This run uses the ASAP7 PDK with modified .lib files. The gates' delay, capacitance and power values were changed, so the results differ from those of the original ASAP7. The other PDK files (.lef, .gds, wire RC) are unchanged.

### src/rtl/mcu_block_sequencer_pkg.sv
// ---------------------------------------------------------------------------
// jpeg_enc_pkg
// Shared definitions for the JPEG encoder front end: frame mode encodings,
// the block sequencer state type, the per-block tag layout the run-length
// encoder latches, and a helper giving the last block index of a mode.
// ---------------------------------------------------------------------------
package jpeg_enc_pkg;

    // Frame modes as presented on the sequencer mode input
    localparam logic [1:0] MODE_COLOR   = 2'd0;
    localparam logic [1:0] MODE_MONO    = 2'd1;
    localparam logic [1:0] MODE_JP4DIFF = 2'd2;
    localparam logic [1:0] MODE_JP4     = 2'd3;

    typedef enum logic [1:0] {
        ST_IDLE = 2'd0,
        ST_RUN  = 2'd1,
        ST_DONE = 2'd2
    } seq_state_t;

    // Field order matches the encoder's tag word; lasti marks the final
    // block of the frame.
    typedef struct packed {
        logic       lasti;
        logic       comp_lastinmb;
        logic       comp_color;
        logic       comp_first;
        logic [2:0] comp_number;
    } block_tag_t;

    // Color 4:2:0 carries six blocks per MCU, every other mode four.
    function automatic logic [2:0] lastBlockIndex(input logic [1:0] mode);
        return (mode == MODE_COLOR) ? 3'd5 : 3'd3;
    endfunction

endpackage

### src/rtl/mcu_block_sequencer_map.sv
// ---------------------------------------------------------------------------
// mcu_block_map
// Combinational lookup from (mode, block index within the MCU) to the
// static per-block attributes.
//   i_mode          in  2 : frame mode
//   i_block         in  3 : block index b inside the MCU
//   o_comp_number   out 3 : component the block belongs to
//   o_comp_color    out 1 : block uses the chroma Huffman tables
//   o_first_occ     out 1 : b is the first block of its component in the MCU
//   o_last_index    out 1 : b is the last block index of the mode
// ---------------------------------------------------------------------------
module mcu_block_map
    import jpeg_enc_pkg::*;
(
    input  logic [1:0] i_mode,
    input  logic [2:0] i_block,
    output logic [2:0] o_comp_number,
    output logic       o_comp_color,
    output logic       o_first_occ,
    output logic       o_last_index
);

    always_comb begin
        o_comp_number = 3'd0;
        o_comp_color  = 1'b0;
        o_first_occ   = 1'b0;
        o_last_index  = (i_block == lastBlockIndex(i_mode));
        case (i_mode)
            MODE_COLOR: begin
                // Four luma blocks, then Cb and Cr, one block each
                case (i_block)
                    3'd0: o_first_occ = 1'b1;
                    3'd4: begin
                        o_comp_number = 3'd1;
                        o_comp_color  = 1'b1;
                        o_first_occ   = 1'b1;
                    end
                    3'd5: begin
                        o_comp_number = 3'd2;
                        o_comp_color  = 1'b1;
                        o_first_occ   = 1'b1;
                    end
                    default: ;
                endcase
            end
            MODE_JP4DIFF: begin
                // Each Bayer sub-plane is its own component
                o_comp_number = i_block;
                o_first_occ   = 1'b1;
            end
            default: begin
                o_first_occ = (i_block == 3'd0);
            end
        endcase
    end

endmodule

### src/rtl/mcu_block_sequencer.sv
// ---------------------------------------------------------------------------
// mcu_block_sequencer
// Scheduler in front of the JPEG DC/AC run-length encoder. Tracks block /
// MCU column / MCU row of the current frame and, for every block announced
// by the DCT stage, emits one registered strobe with the block tags.
//   clk, rst            : clock, asynchronous active-high reset
//   en                  : compressor enable, low forces IDLE
//   frame_start         : latches mode/mcu_cols/mcu_rows and arms a frame
//   mode[1:0]           : color / mono / jp4diff / jp4
//   mcu_cols, mcu_rows  : MCUs per row minus 1, MCU rows minus 1
//   block_rdy           : DCT stage has a block
//   stb                 : tag strobe (tags hold until the next stb)
//   comp_number[2:0], comp_first, comp_color, comp_lastinmb,
//   first_block, last_mcu : per-block tags
//   busy                : frame in progress
//   frame_done          : pulse one cycle after the last block's stb
//   err                 : sticky, block_rdy outside RUN
// ---------------------------------------------------------------------------
module mcu_block_sequencer
    import jpeg_enc_pkg::*;
#(
    parameter int MCU_W_BITS = 10
) (
    input  logic                  clk,
    input  logic                  rst,
    input  logic                  en,
    input  logic                  frame_start,
    input  logic [1:0]            mode,
    input  logic [MCU_W_BITS-1:0] mcu_cols,
    input  logic [MCU_W_BITS-1:0] mcu_rows,
    input  logic                  block_rdy,
    output logic                  stb,
    output logic [2:0]            comp_number,
    output logic                  comp_first,
    output logic                  comp_color,
    output logic                  comp_lastinmb,
    output logic                  first_block,
    output logic                  last_mcu,
    output logic                  busy,
    output logic                  frame_done,
    output logic                  err
);

    seq_state_t            r_state;
    logic [1:0]            r_mode;
    logic [MCU_W_BITS-1:0] r_cols;
    logic [MCU_W_BITS-1:0] r_rows;
    logic [2:0]            r_b;
    logic [MCU_W_BITS-1:0] r_x;
    logic [MCU_W_BITS-1:0] r_y;

    logic                  r_stb;
    logic [2:0]            r_comp_number;
    logic                  r_comp_first;
    logic                  r_comp_color;
    logic                  r_comp_lastinmb;
    logic                  r_first_block;
    logic                  r_last_mcu;
    logic                  r_busy;
    logic                  r_frame_done;
    logic                  r_err;

    logic [1:0]            w_mode;
    logic [MCU_W_BITS-1:0] w_cols;
    logic [MCU_W_BITS-1:0] w_rows;
    logic [2:0]            w_b;
    logic [MCU_W_BITS-1:0] w_x;
    logic [MCU_W_BITS-1:0] w_y;
    logic [2:0]            w_map_number;
    logic                  w_map_color;
    logic                  w_map_first_occ;
    logic                  w_map_last_index;
    logic                  w_origin;
    logic                  w_last_mcu;
    logic                  w_first_block;
    block_tag_t            w_tag;
    logic [2:0]            w_b_next;
    logic [MCU_W_BITS-1:0] w_x_next;
    logic [MCU_W_BITS-1:0] w_y_next;
    logic                  w_accept;

    // A frame_start in the same cycle as block_rdy takes effect first, so the
    // tag lookup sees the incoming configuration and a cleared position.
    always_comb begin
        w_mode = frame_start ? mode     : r_mode;
        w_cols = frame_start ? mcu_cols : r_cols;
        w_rows = frame_start ? mcu_rows : r_rows;
        w_b    = frame_start ? 3'd0     : r_b;
        w_x    = frame_start ? '0       : r_x;
        w_y    = frame_start ? '0       : r_y;
    end

    mcu_block_map u_map (
        .i_mode        (w_mode),
        .i_block       (w_b),
        .o_comp_number (w_map_number),
        .o_comp_color  (w_map_color),
        .o_first_occ   (w_map_first_occ),
        .o_last_index  (w_map_last_index)
    );

    // Tags for the block being accepted this cycle. comp_first only applies
    // in the top-left MCU, where the encoder must reset its DC predictors.
    always_comb begin
        w_origin            = (w_x == '0) && (w_y == '0);
        w_last_mcu          = (w_x == w_cols) && (w_y == w_rows);
        w_first_block       = w_origin && (w_b == 3'd0);
        w_tag.comp_number   = w_map_number;
        w_tag.comp_color    = w_map_color;
        w_tag.comp_first    = w_origin && w_map_first_occ;
        w_tag.comp_lastinmb = w_map_last_index;
        w_tag.lasti         = w_map_last_index && w_last_mcu;
    end

    // Position after this block: b wraps at the mode's last index, carrying
    // into x, which wraps at mcu_cols and carries into y.
    always_comb begin
        w_b_next = w_b + 3'd1;
        w_x_next = w_x;
        w_y_next = w_y;
        if (w_map_last_index) begin
            w_b_next = 3'd0;
            if (w_x == w_cols) begin
                w_x_next = '0;
                w_y_next = w_y + 1'b1;
            end else begin
                w_x_next = w_x + 1'b1;
            end
        end
    end

    assign w_accept = block_rdy && (frame_start || (r_state == ST_RUN));

    // Sequencer FSM with counters and registered outputs. The frame_start
    // branch runs first so that a block accepted in the same cycle overrides
    // the cleared counters and, for a final block, the next state.
    always_ff @(posedge clk or posedge rst) begin
        if (rst) begin
            r_state         <= ST_IDLE;
            r_mode          <= MODE_COLOR;
            r_cols          <= '0;
            r_rows          <= '0;
            r_b             <= 3'd0;
            r_x             <= '0;
            r_y             <= '0;
            r_stb           <= 1'b0;
            r_comp_number   <= 3'd0;
            r_comp_first    <= 1'b0;
            r_comp_color    <= 1'b0;
            r_comp_lastinmb <= 1'b0;
            r_first_block   <= 1'b0;
            r_last_mcu      <= 1'b0;
            r_busy          <= 1'b0;
            r_frame_done    <= 1'b0;
            r_err           <= 1'b0;
        end else if (!en) begin
            r_state      <= ST_IDLE;
            r_stb        <= 1'b0;
            r_busy       <= 1'b0;
            r_frame_done <= 1'b0;
        end else begin
            r_stb        <= 1'b0;
            r_frame_done <= 1'b0;
            if (frame_start) begin
                r_mode  <= mode;
                r_cols  <= mcu_cols;
                r_rows  <= mcu_rows;
                r_b     <= 3'd0;
                r_x     <= '0;
                r_y     <= '0;
                r_err   <= 1'b0;
                r_busy  <= 1'b1;
                r_state <= ST_RUN;
            end
            if (w_accept) begin
                r_stb           <= 1'b1;
                r_comp_number   <= w_tag.comp_number;
                r_comp_first    <= w_tag.comp_first;
                r_comp_color    <= w_tag.comp_color;
                r_comp_lastinmb <= w_tag.comp_lastinmb;
                r_first_block   <= w_first_block;
                r_last_mcu      <= w_last_mcu;
                r_b             <= w_b_next;
                r_x             <= w_x_next;
                r_y             <= w_y_next;
                if (w_tag.lasti) begin
                    r_state <= ST_DONE;
                end
            end else if (!frame_start) begin
                case (r_state)
                    ST_IDLE: begin
                        if (block_rdy) begin
                            r_err <= 1'b1;
                        end
                    end
                    ST_DONE: begin
                        r_frame_done <= 1'b1;
                        r_busy       <= 1'b0;
                        r_state      <= ST_IDLE;
                        if (block_rdy) begin
                            r_err <= 1'b1;
                        end
                    end
                    default: ;
                endcase
            end
        end
    end

    assign stb           = r_stb;
    assign comp_number   = r_comp_number;
    assign comp_first    = r_comp_first;
    assign comp_color    = r_comp_color;
    assign comp_lastinmb = r_comp_lastinmb;
    assign first_block   = r_first_block;
    assign last_mcu      = r_last_mcu;
    assign busy          = r_busy;
    assign frame_done    = r_frame_done;
    assign err           = r_err;

endmodule

### config.mk
export PLATFORM = asap7
export DESIGN_NAME = mcu_block_sequencer
export DESIGN_NICKNAME = d
export VERILOG_FILES = /design/src/rtl/mcu_block_sequencer_pkg.sv /design/src/rtl/mcu_block_sequencer_map.sv /design/src/rtl/mcu_block_sequencer.sv
export SDC_FILE = /design/constraint.sdc
export NUM_CORES = 1
export LEC_CHECK = 0
export BUFFER_PORTS_ARGS = -buffer_cell BUFx2_ASAP7_75t_R
export CAP_MARGIN = 20
export CORE_UTILIZATION = 43
export CORNER = TC
export CTS_CLUSTER_SIZE = 40
export DETAILED_ROUTE_END_ITERATION = 12
export PLACE_DENSITY = 0.65
export REMOVE_ABC_BUFFERS = 1
export SLEW_MARGIN = 20
export SYNTH_ARGS = -nofsm -noshare
export SYNTH_HDL_FRONTEND = slang
export SYNTH_SLANG_ARGS = --single-unit
export TC_NLDM_LIB_FILES = /design/modified/asap7sc7p5t_AO_RVT_TT_nldm_211120.lib /design/modified/asap7sc7p5t_INVBUF_RVT_TT_nldm_220122.lib /design/modified/asap7sc7p5t_OA_RVT_TT_nldm_211120.lib /design/modified/asap7sc7p5t_SIMPLE_RVT_TT_nldm_211120.lib /design/modified/asap7sc7p5t_SEQ_RVT_TT_nldm_220123.lib
### constraint.sdc
# times in ps, capacitances in fF
create_clock -name clk -period 410 [get_ports clk]
set_input_delay 61.5 -clock clk [delete_from_list [all_inputs] [get_ports clk]]
set_output_delay 61.5 -clock clk [all_outputs]
set_load 5 [all_outputs]
### asap7_excerpts/config.mk
# From asap7/config.mk (excerpt)
# A value set with ?= is a default, which the design's own settings replace.
export DONT_USE_CELLS          = *x1p*_ASAP7* *xp*_ASAP7*
export DONT_USE_CELLS          += SDF* ICG*
export PLACE_DENSITY ?= 0.60
export MIN_ROUTING_LAYER       ?= M2
export MIN_CLK_ROUTING_LAYER   ?= M4
export MAX_ROUTING_LAYER       ?= M7
### asap7_excerpts/tech.lef
# From asap7/lef/asap7_tech_1x_201209.lef (excerpt)
LAYER M1
  TYPE ROUTING ;
  DIRECTION VERTICAL ;
  PITCH 0.036 ;
  WIDTH 0.018 ;
END M1
LAYER M2
  TYPE ROUTING ;
  DIRECTION HORIZONTAL ;
  WIDTH 0.018 ;
  PITCH 0.045 0.036 ;
END M2
LAYER M3
  TYPE ROUTING ;
  DIRECTION VERTICAL ;
  PITCH 0.036 ;
  WIDTH 0.018 ;
END M3
LAYER M4
  TYPE ROUTING ;
  DIRECTION HORIZONTAL ;
  PITCH 0.048 ;
  WIDTH 0.024 ;
END M4
LAYER M5
  TYPE ROUTING ;
  DIRECTION VERTICAL ;
  PITCH 0.048 ;
  WIDTH 0.024 ;
END M5
LAYER M6
  TYPE ROUTING ;
  DIRECTION HORIZONTAL ;
  PITCH 0.064 ;
  WIDTH 0.032 ;
END M6
LAYER M7
  TYPE ROUTING ;
  DIRECTION VERTICAL ;
  PITCH 0.064 ;
  WIDTH 0.032 ;
  TYPE ROUTING ;
  DIRECTION VERTICAL ;
END M7
# From asap7/lef/asap7sc7p5t_28_R_1x_220121a.lef (excerpt)
SITE asap7sc7p5t
  CLASS CORE ;
  SIZE 0.054 BY 0.270 ;
END asap7sc7p5t
### asap7_excerpts/setRC.tcl
# From asap7/setRC.tcl (excerpt)
# kohm/um and fF/um, for estimates until the routed wires are extracted.
set_layer_rc -layer M2 -resistance 4.62311E-02 -capacitance 1.84542E-01
set_layer_rc -layer M3 -resistance 3.63251E-02 -capacitance 1.53955E-01
set_layer_rc -layer M4 -resistance 2.03083E-02 -capacitance 1.89434E-01
set_layer_rc -layer M5 -resistance 1.93005E-02 -capacitance 1.71593E-01
set_layer_rc -layer M6 -resistance 1.18619E-02 -capacitance 1.76146E-01
set_layer_rc -layer M7 -resistance 1.25311E-02 -capacitance 1.47030E-01
set_wire_rc -signal -resistance 3.23151E-02 -capacitance 1.73323E-01
set_wire_rc -clock -resistance 5.13971E-02 -capacitance 1.44549E-01
### asap7_excerpts/modified/cells.lib
/* Modified .lib (not the original ASAP7 values) */
/* Excerpt of the modified library that the flow read. Cells: for some kinds of gate, the type with
   the most instances after synthesis. It also covers part of the worst setup path after synthesis.
   Delay tables are given for some arcs of that path, cut to the rows and columns near its slews and
   loads. Of an arc's conditions, only those that set its delay on the path are kept. The other
   tables are samples, cut to their first index points. All files have the units and conditions of
   the first. Everything else is left out. */
/* /design/modified/asap7sc7p5t_AO_RVT_TT_nldm_211120.lib (modified) */
library (asap7sc7p5t_AO_RVT_TT_nldm_211120) {
  delay_model : table_lookup;
  capacitive_load_unit (1,ff);
  leakage_power_unit : "1pW";
  time_unit : "1ps";
  voltage_unit : "1V";
  input_threshold_pct_fall : 50;
  input_threshold_pct_rise : 50;
  nom_voltage : 0.7;
  output_threshold_pct_fall : 50;
  output_threshold_pct_rise : 50;
  slew_lower_threshold_pct_fall : 10;
  slew_lower_threshold_pct_rise : 10;
  slew_upper_threshold_pct_fall : 90;
  slew_upper_threshold_pct_rise : 90;
  lu_table_template (delay_template_7x7_x1) {
    variable_1 : input_net_transition;
    variable_2 : total_output_net_capacitance;
  }
  power_lut_template (power_template_7x7_x1) {
    variable_1 : input_transition_time;
    variable_2 : total_output_net_capacitance;
  }
  cell (AO21x1_ASAP7_75t_R) {
    area : 0.08748;
    leakage_power () {
      value : 217.186;
    }
    pin (Y) {
      direction : output;
      function : "(A1 * A2) + (B)";
      max_capacitance : 46.08;
      timing () {
        related_pin : "A1";
        timing_sense : positive_unate;
        timing_type : combinational;
        cell_rise (delay_template_7x7_x1) {
          index_1 ("5, 10");
          index_2 ("0.72, 1.44");
          values ( \
            "21.3722, 25.567", \
            "22.7923, 26.9851" \
          );
        }
      }
      internal_power () {
        related_pin : "B";
        when : "(!A1 * !A2)";
        rise_power (power_template_7x7_x1) {
          index_1 ("5, 10, 20");
          index_2 ("0.72, 1.44, 2.88");
          values ( \
            "0.115222, 0.119844, 0.123627", \
            "0.11048, 0.11484, 0.118763", \
            "0.105833, 0.109508, 0.114458" \
          );
        }
      }
    }
    pin (A1) {
      direction : input;
      capacitance : 0.528224;
      rise_capacitance : 0.528224;
      fall_capacitance : 0.520105;
    }
    pin (A2) {
      direction : input;
      capacitance : 0.541519;
      rise_capacitance : 0.541519;
      fall_capacitance : 0.541129;
    }
    pin (B) {
      direction : input;
      capacitance : 0.5422;
      rise_capacitance : 0.536284;
      fall_capacitance : 0.5422;
    }
  }
}
/* /design/modified/asap7sc7p5t_INVBUF_RVT_TT_nldm_220122.lib (modified) */
library (asap7sc7p5t_INVBUF_RVT_TT_nldm_211120) {
  lu_table_template (delay_template_7x7_x1) {
    variable_1 : input_net_transition;
    variable_2 : total_output_net_capacitance;
  }
  cell (BUFx2_ASAP7_75t_R) {
    area : 0.0729;
    leakage_power () {
      value : 167.804;
    }
    pin (Y) {
      direction : output;
      function : "A";
      max_capacitance : 92.16;
    }
    pin (A) {
      direction : input;
      capacitance : 0.699905;
      rise_capacitance : 0.699905;
      fall_capacitance : 0.699841;
    }
  }
  cell (BUFx3_ASAP7_75t_R) {
    area : 0.08748;
    pin (Y) {
      direction : output;
      function : "A";
      max_capacitance : 92.16;
      timing () {
        related_pin : "A";
        timing_sense : positive_unate;
        timing_type : combinational;
        cell_rise (delay_template_7x7_x1) {
          index_1 ("10, 20, 40");
          index_2 ("2.88, 5.76");
          values ( \
            "23.9888, 29.1778", \
            "28.0078, 33.162", \
            "34.5249, 39.7653" \
          );
        }
      }
    }
    pin (A) {
      direction : input;
      capacitance : 0.824763;
      rise_capacitance : 0.824763;
      fall_capacitance : 0.824731;
    }
  }
  cell (INVx1_ASAP7_75t_R) {
    area : 0.04374;
    leakage_power () {
      value : 90.5511;
    }
    pin (Y) {
      direction : output;
      function : "!A";
      max_capacitance : 46.08;
      timing () {
        related_pin : "A";
        timing_sense : negative_unate;
        timing_type : combinational;
        cell_rise (delay_template_7x7_x1) {
          index_1 ("5, 10");
          index_2 ("0.72, 1.44");
          values ( \
            "7.45972, 10.6286", \
            "9.39531, 12.5452" \
          );
        }
      }
    }
    pin (A) {
      direction : input;
      capacitance : 0.638526;
      rise_capacitance : 0.638526;
      fall_capacitance : 0.638236;
    }
  }
}
/* /design/modified/asap7sc7p5t_OA_RVT_TT_nldm_211120.lib (modified) */
library (asap7sc7p5t_OA_RVT_TT_nldm_211120) {
  lu_table_template (delay_template_7x7_x1) {
    variable_1 : input_net_transition;
    variable_2 : total_output_net_capacitance;
  }
  cell (OA21x2_ASAP7_75t_R) {
    area : 0.10206;
    leakage_power () {
      value : 263.177;
    }
    pin (Y) {
      direction : output;
      function : "(A1 * B) + (A2 * B)";
      max_capacitance : 92.16;
    }
    pin (A1) {
      direction : input;
      capacitance : 0.676714;
      rise_capacitance : 0.667517;
      fall_capacitance : 0.676714;
    }
    pin (A2) {
      direction : input;
      capacitance : 0.713567;
      rise_capacitance : 0.712387;
      fall_capacitance : 0.713567;
    }
    pin (B) {
      direction : input;
      capacitance : 0.698638;
      rise_capacitance : 0.698638;
      fall_capacitance : 0.689435;
    }
  }
  cell (OAI21x1_ASAP7_75t_R) {
    area : 0.11664;
    pin (Y) {
      direction : output;
      function : "(!A1 * !A2) + (!B)";
      max_capacitance : 46.08;
      timing () {
        related_pin : "B";
        timing_sense : negative_unate;
        timing_type : combinational;
        when : "(!A1 * A2)";
        cell_rise (delay_template_7x7_x1) {
          index_1 ("10, 20, 40");
          index_2 ("0.72, 1.44, 2.88, 5.76");
          values ( \
            "8.36278, 10.1479, 13.3553, 19.7736", \
            "11.0664, 13.5042, 17.4771, 23.9138", \
            "14.721, 18.1939, 23.666, 31.9851" \
          );
        }
      }
    }
    pin (A1) {
      direction : input;
      capacitance : 1.35713;
      rise_capacitance : 1.35713;
      fall_capacitance : 1.3384;
    }
    pin (A2) {
      direction : input;
      capacitance : 1.16205;
      rise_capacitance : 1.16205;
      fall_capacitance : 1.16195;
    }
    pin (B) {
      direction : input;
      capacitance : 1.52584;
      rise_capacitance : 1.52323;
      fall_capacitance : 1.52584;
    }
  }
}
/* /design/modified/asap7sc7p5t_SIMPLE_RVT_TT_nldm_211120.lib (modified) */
library (asap7sc7p5t_SIMPLE_RVT_TT_nldm_211120) {
  lu_table_template (delay_template_7x7_x1) {
    variable_1 : input_net_transition;
    variable_2 : total_output_net_capacitance;
  }
  power_lut_template (power_template_7x7_x1) {
    variable_1 : input_transition_time;
    variable_2 : total_output_net_capacitance;
  }
  cell (AND3x1_ASAP7_75t_R) {
    area : 0.08748;
    leakage_power () {
      value : 107.813;
    }
    pin (Y) {
      direction : output;
      function : "(A * B * C)";
      max_capacitance : 46.08;
    }
    pin (A) {
      direction : input;
      capacitance : 0.807964;
      rise_capacitance : 0.80707;
      fall_capacitance : 0.807964;
    }
    pin (B) {
      direction : input;
      capacitance : 0.757631;
      rise_capacitance : 0.757631;
      fall_capacitance : 0.741308;
    }
    pin (C) {
      direction : input;
      capacitance : 0.756637;
      rise_capacitance : 0.756637;
      fall_capacitance : 0.738809;
    }
  }
  cell (AND4x2_ASAP7_75t_R) {
    area : 0.11664;
    pin (Y) {
      direction : output;
      function : "(A * B * C * D)";
      max_capacitance : 92.16;
      timing () {
        related_pin : "D";
        timing_sense : positive_unate;
        timing_type : combinational;
        cell_fall (delay_template_7x7_x1) {
          index_1 ("20, 40, 80");
          index_2 ("2.88, 5.76");
          values ( \
            "42.0468, 50.1512", \
            "52.4545, 60.7784", \
            "67.1469, 75.643" \
          );
        }
      }
    }
    pin (A) {
      direction : input;
      capacitance : 0.81392;
      rise_capacitance : 0.812594;
      fall_capacitance : 0.81392;
    }
    pin (B) {
      direction : input;
      capacitance : 0.755082;
      rise_capacitance : 0.755082;
      fall_capacitance : 0.740104;
    }
    pin (C) {
      direction : input;
      capacitance : 0.751696;
      rise_capacitance : 0.751696;
      fall_capacitance : 0.734915;
    }
    pin (D) {
      direction : input;
      capacitance : 0.775168;
      rise_capacitance : 0.775168;
      fall_capacitance : 0.757785;
    }
  }
  cell (NAND2x1_ASAP7_75t_R) {
    area : 0.08748;
    leakage_power () {
      value : 94.8849;
    }
    pin (Y) {
      direction : output;
      function : "(!A) + (!B)";
      max_capacitance : 46.08;
      timing () {
        related_pin : "B";
        timing_sense : negative_unate;
        timing_type : combinational;
        cell_rise (delay_template_7x7_x1) {
          index_1 ("10, 20, 40");
          index_2 ("0.72, 1.44, 2.88");
          values ( \
            "13.7187, 17.7776, 25.7071", \
            "17.9663, 22.6529, 30.5795", \
            "23.9975, 30.3916, 40.3464" \
          );
        }
      }
    }
    pin (A) {
      direction : input;
      capacitance : 1.29714;
      rise_capacitance : 1.29714;
      fall_capacitance : 1.2497;
    }
    pin (B) {
      direction : input;
      capacitance : 1.29733;
      rise_capacitance : 1.29538;
      fall_capacitance : 1.29733;
    }
  }
  cell (NOR2x1_ASAP7_75t_R) {
    area : 0.08748;
    leakage_power () {
      value : 86.1659;
    }
    pin (Y) {
      direction : output;
      function : "(!A * !B)";
      max_capacitance : 46.08;
      internal_power () {
        related_pin : "B";
        rise_power (power_template_7x7_x1) {
          index_1 ("5, 10, 20");
          index_2 ("0.72, 1.44");
          values ( \
            "0.314752, 0.32092", \
            "0.304773, 0.314265", \
            "0.297921, 0.302979" \
          );
        }
      }
    }
    pin (A) {
      direction : input;
      capacitance : 1.08147;
      rise_capacitance : 1.04084;
      fall_capacitance : 1.08147;
    }
    pin (B) {
      direction : input;
      capacitance : 1.09855;
      rise_capacitance : 1.09855;
      fall_capacitance : 1.09589;
    }
  }
  cell (NOR2x2_ASAP7_75t_R) {
    area : 0.1458;
    pin (Y) {
      direction : output;
      function : "(!A * !B)";
      max_capacitance : 92.16;
      timing () {
        related_pin : "A";
        timing_sense : negative_unate;
        timing_type : combinational;
        cell_fall (delay_template_7x7_x1) {
          index_1 ("40, 80");
          index_2 ("1.44, 2.88");
          values ( \
            "30.329, 36.8093", \
            "40.7971, 49.162" \
          );
        }
      }
    }
    pin (A) {
      direction : input;
      capacitance : 2.08525;
      rise_capacitance : 2.01165;
      fall_capacitance : 2.08525;
    }
    pin (B) {
      direction : input;
      capacitance : 2.2149;
      rise_capacitance : 2.2149;
      fall_capacitance : 2.207;
    }
  }
  cell (OR3x1_ASAP7_75t_R) {
    area : 0.08748;
    leakage_power () {
      value : 122.495;
    }
    pin (Y) {
      direction : output;
      function : "(A) + (B) + (C)";
      max_capacitance : 46.08;
    }
    pin (A) {
      direction : input;
      capacitance : 0.532358;
      rise_capacitance : 0.532358;
      fall_capacitance : 0.530471;
    }
    pin (B) {
      direction : input;
      capacitance : 0.497756;
      rise_capacitance : 0.487569;
      fall_capacitance : 0.497756;
    }
    pin (C) {
      direction : input;
      capacitance : 0.498013;
      rise_capacitance : 0.486876;
      fall_capacitance : 0.498013;
    }
  }
  cell (OR4x1_ASAP7_75t_R) {
    area : 0.10206;
    pin (Y) {
      direction : output;
      function : "(A) + (B) + (C) + (D)";
      max_capacitance : 46.08;
      timing () {
        related_pin : "D";
        timing_sense : positive_unate;
        timing_type : combinational;
        cell_fall (delay_template_7x7_x1) {
          index_1 ("10, 20");
          index_2 ("0.72, 1.44");
          values ( \
            "56.1501, 62.1968", \
            "58.928, 65.0059" \
          );
        }
      }
    }
    pin (A) {
      direction : input;
      capacitance : 0.536558;
      rise_capacitance : 0.536558;
      fall_capacitance : 0.533248;
    }
    pin (B) {
      direction : input;
      capacitance : 0.496669;
      rise_capacitance : 0.486967;
      fall_capacitance : 0.496669;
    }
    pin (C) {
      direction : input;
      capacitance : 0.492999;
      rise_capacitance : 0.483326;
      fall_capacitance : 0.492999;
    }
    pin (D) {
      direction : input;
      capacitance : 0.510509;
      rise_capacitance : 0.499313;
      fall_capacitance : 0.510509;
    }
  }
  cell (TIEHIx1_ASAP7_75t_R) {
    area : 0.04374;
    leakage_power () {
      value : 1.48185;
    }
    pin (H) {
      direction : output;
      function : "1";
    }
  }
  cell (XNOR2x2_ASAP7_75t_R) {
    area : 0.16038;
    leakage_power () {
      value : 411.574;
    }
    pin (Y) {
      direction : output;
      function : "(A * B) + (!A * !B)";
      max_capacitance : 92.16;
      timing () {
        related_pin : "A";
        timing_sense : positive_unate;
        timing_type : combinational;
        when : "B";
        cell_rise (delay_template_7x7_x1) {
          index_1 ("5, 10, 20");
          index_2 ("1.44, 2.88");
          values ( \
            "24.802, 28.9877", \
            "26.1096, 30.2948", \
            "28.6559, 32.8271" \
          );
        }
      }
    }
    pin (A) {
      direction : input;
      capacitance : 0.992108;
      rise_capacitance : 0.987761;
      fall_capacitance : 0.992108;
    }
    pin (B) {
      direction : input;
      capacitance : 0.959155;
      rise_capacitance : 0.959155;
      fall_capacitance : 0.852485;
    }
  }
}
/* /design/modified/asap7sc7p5t_SEQ_RVT_TT_nldm_220123.lib (modified) */
library (asap7sc7p5t_SEQ_RVT_TT_nldm_220123) {
  lu_table_template (delay_template_7x7) {
    variable_1 : input_net_transition;
    variable_2 : total_output_net_capacitance;
  }
  power_lut_template (passive_power_template_7x1) {
    variable_1 : input_transition_time;
  }
  cell (DFFASRHQNx1_ASAP7_75t_R) {
    area : 0.37908;
    leakage_power () {
      value : 297.212;
    }
    pin (QN) {
      direction : output;
      function : "IQN";
      max_capacitance : 46.08;
      timing () {
        related_pin : "CLK";
        timing_sense : non_unate;
        timing_type : rising_edge;
        cell_rise (delay_template_7x7) {
          index_1 ("5, 10, 20");
          index_2 ("1.44, 2.88, 5.76");
          values ( \
            "55.9079, 64.3516, 78.3176", \
            "57.6136, 66.0631, 80.03", \
            "60.9526, 69.393, 83.355" \
          );
        }
      }
    }
    pin (CLK) {
      direction : input;
      capacitance : 0.462899;
      rise_capacitance : 0.462899;
      fall_capacitance : 0.461096;
      internal_power () {
        when : "(!D * !RESETN * !SETN * !QN)";
        rise_power (passive_power_template_7x1) {
          index_1 ("5, 10, 20");
          values ( \
            "0.467274, 0.462189, 0.453649" \
          );
        }
      }
    }
    pin (D) {
      direction : input;
      capacitance : 0.561679;
      rise_capacitance : 0.561679;
      fall_capacitance : 0.558755;
    }
    pin (RESETN) {
      direction : input;
      capacitance : 0.73979;
      rise_capacitance : 0.73979;
      fall_capacitance : 0.737324;
    }
    pin (SETN) {
      direction : input;
      capacitance : 1.07945;
      rise_capacitance : 1.07724;
      fall_capacitance : 1.07945;
    }
    ff (IQN,IQNN) {
      clear : "!SETN";
      clocked_on : "CLK";
      next_state : "!D";
      preset : "!RESETN";
    }
  }
}
The following results are with the modified .lib, not the original.
After elaboration in Yosys (flattened, before gate mapping)
Index checks and enable logic that the tools add are counted.
{"block": "word_totals", "register_bits": 59, "elab_cells": 87}
{"block": "classes", "mux": 43, "reduce_logical": 16, "n_eq_ne": 8, "n_addsub": 3}
{"op": "two-way mux 10 bit", "n": 10}
{"op": "adder 10 x 1 -> 10 bit (second input constant)", "n": 2}
{"op": "== test 10 bit", "n": 2}
{"op": "zero test 10 bit", "n": 2}
{"op": "two-way mux 1 bit", "n": 19}
{"op": "two-way mux 2 bit", "n": 7}
{"op": "two-way mux 3 bit", "n": 4}
{"op": "== test 3 bit (second input constant)", "n": 2}
{"op": "logical AND 1 bit", "n": 6}
{"op": "one-hot mux 3 bit (2 select lines)", "n": 1}
{"op": "== test 2 bit (second input constant)", "n": 2}
{"op": "zero test 2 bit", "n": 2}
{"op": "one-hot mux 2 bit (2 select lines)", "n": 1}
{"op": "OR reduction 2 bit", "n": 2}
{"op": "adder 3 x 1 -> 3 bit (second input constant)", "n": 1}
{"op": "== test 3 bit", "n": 1}
{"op": "zero test 3 bit", "n": 1}
{"op": "OR reduction 3 bit", "n": 1}
{"op": "== test 2 x 1 -> 1 bit (second input constant)", "n": 1}
{"op": "one-hot mux 1 bit (2 select lines)", "n": 1}
{"op": "AND reduction 2 bit", "n": 1}
{"op": "logical OR 1 bit", "n": 1}

Longest topological paths before layout
{"block": "depth", "depth_word": 8, "mapped_depth": 9, "depth_no_buf": 7}

By module
From an unflattened synthesis, not the netlist that was laid out.
{"block": "unflattened", "hier_cells": 368, "area_unflattened_um2": 51.482}
{"mod": "mcu_block_sequencer", "area_per_inst_um2": 49.893, "seq_area_each_um2": 22.366, "instances": 1, "cells_per_inst": 350}
{"mod": "mcu_block_map", "area_per_inst_um2": 1.589, "seq_area_each_um2": 0.000, "instances": 1, "cells_per_inst": 18}

Worst setup path before layout
OpenSTA, ideal clock, no wires.
{"block": "synth_path", "path_type": "reg-to-reg", "startpoint": "register r_b[0]", "endpoint": "register r_x[4]", "slack_ps": -8.6, "period_less_slack_ps": 418.6, "required_ps": 382.3, "setup_time_ps": 27.7, "path_buffers": 1, "stages_incl_launch_ff": 9, "arrival_time_ps": 390.9, "path_cell_list": "DFFASRHQNx1 -> NOR2x2 -> AND4x2 -> OAI21x1 -> BUFx3 -> NOR2x1 -> OR3x1 -> OR4x1 -> NAND2x1"}
{"block": "synth_between", "elab_chain_cells": 4}
{"element": "from (decl)", "line": "mcu_block_sequencer.sv:48", "text": "logic [2:0] r_b;"}
{"element": "from (signal assigned)", "line": "mcu_block_sequencer.sv:183", "text": "r_b <= w_b_next;"}
{"element": "two-way mux 3 bit"}
{"element": "== test 3 bit", "line": "mcu_block_sequencer_map.sv:27", "text": "o_last_index = (i_block == lastBlockIndex(i_mode));"}
{"element": "two-way mux 10 bit", "line": "mcu_block_sequencer.sv:121", "text": "if (w_map_last_index) begin"}
{"element": "two-way mux 10 bit", "line": "mcu_block_sequencer.sv:175", "text": "if (w_accept) begin"}
{"element": "to (signal assigned)", "line": "mcu_block_sequencer.sv:184", "text": "r_x <= w_x_next;"}
{"element": "to (decl)", "line": "mcu_block_sequencer.sv:49", "text": "logic [MCU_W_BITS-1:0] r_x;"}
No other way between the ends.
A chain may end at the register's enable or synchronous reset.

Final worst setup path
{"block": "layout_path", "startpoint": "register r_x[1]", "endpoint": "register r_x[9]"}
{"block": "layout_between", "elab_chain_cells": 5, "elab_cells_between_ends": 6, "cone_classes": "add/sub (1); eq/ne (1); mux (4)"}
{"element": "two-way mux 10 bit (*)"}
{"element": "adder 10 x 1 -> 10 bit / == test 10 bit (equally long branches)", "line": "mcu_block_sequencer.sv:127, mcu_block_sequencer.sv:123"}
{"element": "two-way mux 10 bit (*)", "line": "mcu_block_sequencer.sv:123", "text": "if (w_x == w_cols) begin"}
{"element": "two-way mux 10 bit (*)", "line": "mcu_block_sequencer.sv:121"}
{"element": "two-way mux 10 bit (*)", "line": "mcu_block_sequencer.sv:175"}
Mark *: on every way between the ends. The rest lies on a longest branch, timed or not.

Cells and area after synthesis, for the excerpt's cell types
{"cell_type": "DFFASRHQNx1", "n": 59, "area_um2": 22.366}
{"cell_type": "INVx1", "n": 50, "area_um2": 2.187}
{"cell_type": "NOR2x1", "n": 44, "area_um2": 3.849}
{"cell_type": "AO21x1", "n": 39, "area_um2": 3.412}
{"cell_type": "OR3x1", "n": 21, "area_um2": 1.837}
{"cell_type": "OA21x2", "n": 15, "area_um2": 1.531}
{"cell_type": "BUFx2", "n": 15, "area_um2": 1.094}
{"cell_type": "XNOR2x2", "n": 10, "area_um2": 1.604}
{"cell_type": "AND3x1", "n": 10, "area_um2": 0.875}
{"cell_type": "OAI21x1", "n": 9, "area_um2": 1.050}
{"cell_type": "OR4x1", "n": 9, "area_um2": 0.919}
{"cell_type": "NAND2x1", "n": 8, "area_um2": 0.700}
{"cell_type": "BUFx3", "n": 3, "area_um2": 0.262}
{"cell_type": "NOR2x2", "n": 1, "area_um2": 0.146}
{"cell_type": "AND4x2", "n": 1, "area_um2": 0.117}
{"cell_type": "TIEHIx1", "n": 1, "area_um2": 0.044}
{"cell_type": "types not in the excerpt (24)", "n": 80, "area_um2": 10.410}
{"cell_type": "all cells", "n": 375, "area_um2": 52.401}

Slew, load and delay along the worst setup path after synthesis
OpenSTA, ideal clock, no wires.
{"block": "synth_path_start", "path_type": "reg-to-reg", "launch_clock_arrival_ps": 0.0}
{"cell_type": "DFFASRHQNx1", "arc": "CLK->QN", "edges": "rise->rise", "input_transition_ps": 0.0, "fanout": 6, "load_cap_fF": 5.37, "arc_delay_ps": 74.7}
{"cell_type": "NOR2x2", "arc": "A->Y", "edges": "rise->fall", "input_transition_ps": 59.4, "fanout": 2, "load_cap_fF": 1.35, "arc_delay_ps": 35.0}
{"cell_type": "AND4x2", "arc": "D->Y", "edges": "fall->fall", "input_transition_ps": 34.5, "fanout": 5, "load_cap_fF": 4.66, "arc_delay_ps": 54.7}
{"cell_type": "OAI21x1", "arc": "B->Y", "edges": "fall->rise", "input_transition_ps": 31.0, "fanout": 3, "load_cap_fF": 1.68, "arc_delay_ps": 16.9}
{"cell_type": "BUFx3", "arc": "A->Y", "edges": "rise->rise", "input_transition_ps": 32.5, "fanout": 10, "load_cap_fF": 5.61, "arc_delay_ps": 37.0}
{"cell_type": "NOR2x1", "arc": "A->Y", "edges": "rise->fall", "input_transition_ps": 25.8, "fanout": 5, "load_cap_fF": 2.82, "arc_delay_ps": 38.7}
{"cell_type": "OR3x1", "arc": "C->Y", "edges": "fall->fall", "input_transition_ps": 47.6, "fanout": 1, "load_cap_fF": 0.51, "arc_delay_ps": 51.8}
{"cell_type": "OR4x1", "arc": "D->Y", "edges": "fall->fall", "input_transition_ps": 17.3, "fanout": 1, "load_cap_fF": 1.30, "arc_delay_ps": 63.0}
{"cell_type": "NAND2x1", "arc": "B->Y", "edges": "fall->rise", "input_transition_ps": 27.2, "fanout": 1, "load_cap_fF": 0.56, "arc_delay_ps": 19.0}
{"block": "synth_path_end", "arrival_time_ps": 390.9, "required_ps": 382.3, "slack_ps": -8.6}

The following results are with the modified .lib, not the original.
==> flow_summary.toml <==
[cells_and_area]
area_growth_pct = 25.5
fillers = 663
fin_cells = 606
drive_gt1_share_pct = 32.9
diodes = 0
final_cell_mix = "DFFASRHQNx1 (59), TIEHIx1 (59), BUFx3 (55)"
nNetsFinal = 550

[clocking]
clk_root_buffer_cell = "BUFx4"
cts.clk_slew.worst_paths_ps = 25
clockBufferDepth = 2
h-tree-depth = 3
cts_tree = "done"
clkLatencyLatePin_ps = 80
cts_num_sinks = 59
numCtsBuffers = 9
cts_hold_buf = 0

[placement]
gp_congestion = 0.547
io_buffers = 38
dp_hpwl_um = 853
placed_cells = 588
preCtsSetupSlack_ps = -58.1

[worst_setup_path]
r2r-end = "r_x[9]"
cp.required_ps = 484
cp-end-kind = "flip-flop"
cp_cell_sequence = "OR3x1 -> OR4x1 -> OR5x1 -> OA211x2 -> AO21x1 -> AO22x2"
cp_max_fo = 5
slowest_delay_ps = 95
r2r_slack_ps = -5
cp-start-kind = "flip-flop"
worst-path-buf-inv = 0
r2r-start = "r_x[1]"
reg2reg_depth = 6
crit_family = "simple AND/OR/NAND/NOR gates"
path_class = "reg -> reg"
crit_arrival_ps = 489
crit_slowest_cell = "OR5x1"

[synthesis]
syn_inst = 375
ys_seq_area_share_pct = 42.7
syn_avg_cell_area_um2 = 0.140
synth_cell_types = 40
synthArstFlopShare_pct = 100
synth_seq_cells = 59
synth_area_um2 = 52.4
ys_warn_count = 1
synth_flop_cell = "DFFASRHQNx1"

[global_route]
grt_pass1_vias = 3785
grt_start_max_net_pins = 34
grt_usage_pct = 8.50
grt_overflow = 0
grt_pass1_wl_um = 1830

[detailed_routing]
vias = 4091
viasPerCell = 6.75
drt_iter0_markers = 129
dr.pass1.iters = 3
drc = 0
avgRoutedWirePerCell_um = 1.87
antenna_left = 0
drt-total-wl_um = 1130

[timing]
fmax_ghz = 2.41
fin_skew_ps = 4.84
post-route-period-util_pct = 101
finalSetupViolCount = 4
tightest_slew_ps = 170
hold_ws_ps = 10.4
worst_slack_ps = -5.39
relSlewSlack_pct = 47.0
layout_min_cycle_time_ps = 415
slew_violations = 0
tns_ps = -13.4
grt_setup_unrepaired = "true"
report.final.hold_viol_count = 0

[status]
status = "finished, violations left"
violations = "negative setup slack"

[floorplan]
core_area_um2 = 118
initial_utilization_pct = 44.3
die_x_um = 13.0
die_h_um = 13.0
core.rowCount = 40
die_area_um2 = 170
ios = 39

[power]
p_leak_nw = 63.5
p_per_area_nw_per_um2 = 8120
report.power.total_uw = 534
ir_drop_uv = 3420

[hold_path]
holdPathEnd = "r_cols[5]"
hold_path.class = "in -> reg"
min_from = "mcu_cols[5]"
holdPathStages = 2

[run]
maxCapViolCount = 0
-- metal layers --
metal  vias to the layer above  wire (um)  GRT usage (%)
M7                           -          0              0
M5                           0         25           2.46
M1                        1553          -              -
M3                         236        555           16.7
M4                          26        106           2.57
M2                        2276        445           20.1
M6                           0          0              0
-- power by group --
| part | switching, mW | total (mW) | internal [mW] |
|---|---|---|---|
| Clock | 0.0617 | 0.126 | 0.0644 |
| Sequential | 0.0159 | 0.261 | 0.245 |
| Combinational | 0.0697 | 0.147 | 0.0768 |
| Total | 0.147 | 0.534 | 0.387 |
-- repair_timing --
| action | in CTS | in global routing |
|---|---|---|
| setup endpoints to repair | 10 | 9 |
| setup buffers | 1 | 3 |
| pin swaps | 3 | 5 |
| endpoints found under the hold margin | 0 | 0 |
| gates resized for setup | 3 | 1 |
-- through the flow --
stage	cell area, um^2	utilization, %
after floorplan	53.4	-
after global placement	63.7	53.8
after detailed placement	63.7	53.8
after CTS	65.5	55.3
after global routing	65.7	55.5
final	65.7	55.5
-- flip-flops by register name (all words and copies together), names as in the netlist --
name and cells:
r_cols 10, r_rows 10, r_x 10, r_y 10, comp_number 3, r_b 3, r_mode 2, r_state 2
busy 1, comp_color 1, comp_first 1, comp_lastinmb 1, err 1, first_block 1, frame_done 1, last_mcu 1
stb 1
-- how the worst max path moves through the flow --
stage	start	end	slack (ps)	depth (start not counted)
finish	r_x[1]	r_x[9]	-5	6
global route	r_x[1]	r_x[8]	-17	6
CTS	r_mode[0]	r_x[9]	-5	7
detailed placement	frame_start	r_y[7]	-58	8
global placement	frame_start	r_y[7]	-50	8
floorplan	r_b[0]	r_x[8]	-32	7
-- worst register-to-register path, stage by stage, from the launching register on --
cell	delay [ps]
DFFASRHQNx1	77
OR3x1	58
OR4x1	68
OR5x1	96
OA211x2	49
AO21x1	29
AO22x2	33
-- logic make-up (layout without fill, tap and decap cells) --
kind of cell / Yosys count / in the layout / synth area share, %
DFF: 59 / 59 / 42.7
and+or+nand+nor: 125 / 125 / 23.0
AOI/OAI and AO/OA: 107 / 107 / 23.0
xor gates and xnor gates: 13 / 13 / 4.03
other: 1 / 59 / 0.0835
buffers and inverters: 70 / 163 / 7.21
-- Yosys cell counts, drive strengths merged, types with 3 or more instances --
| library cell | count | area share, % |
|---|---|---|
| AO22 | 4 | 1.0 |
| AO21 | 39 | 6.5 |
| OR4 | 9 | 1.8 |
| AND2 | 3 | 0.50 |
| AO221 | 13 | 3.6 |
| NOR3 | 3 | 0.92 |
| OR3 | 21 | 3.5 |
| XNOR2 | 12 | 3.7 |
| OR5 | 5 | 1.1 |
| NAND2 | 8 | 1.3 |
| OA211 | 9 | 2.0 |
| BUF | 19 | 2.9 |
| NOR2 | 45 | 7.6 |
| AO32 | 4 | 0.89 |
| OAI21 | 9 | 2.0 |
| AOI22 | 5 | 1.4 |
| INV | 51 | 4.3 |
| AND5 | 4 | 1.2 |
| AND4 | 8 | 1.6 |
| OR2 | 8 | 1.3 |
| DFFASRHQN | 59 | 43 |
| OA21 | 15 | 2.9 |
| AND3 | 11 | 2.1 |
-- cell type report --
| type | count | area, um^2 | area share (%) |
|---|---|---|---|
| Clock buffer | 14 | 1.50 | 2.28 |
| Multi-Input combinational cell | 245 | 26.3 | 40.1 |
| Timing Repair Buffer | 98 | 8.31 | 12.6 |
| Inverter | 51 | 2.30 | 3.50 |
| Tie cell | 59 | 2.58 | 3.93 |
| Sequential cell | 59 | 22.4 | 34.0 |
| Tap cell | 80 | 2.33 | 3.55 |
No activity file was read; power rests on OpenSTA's default activity.
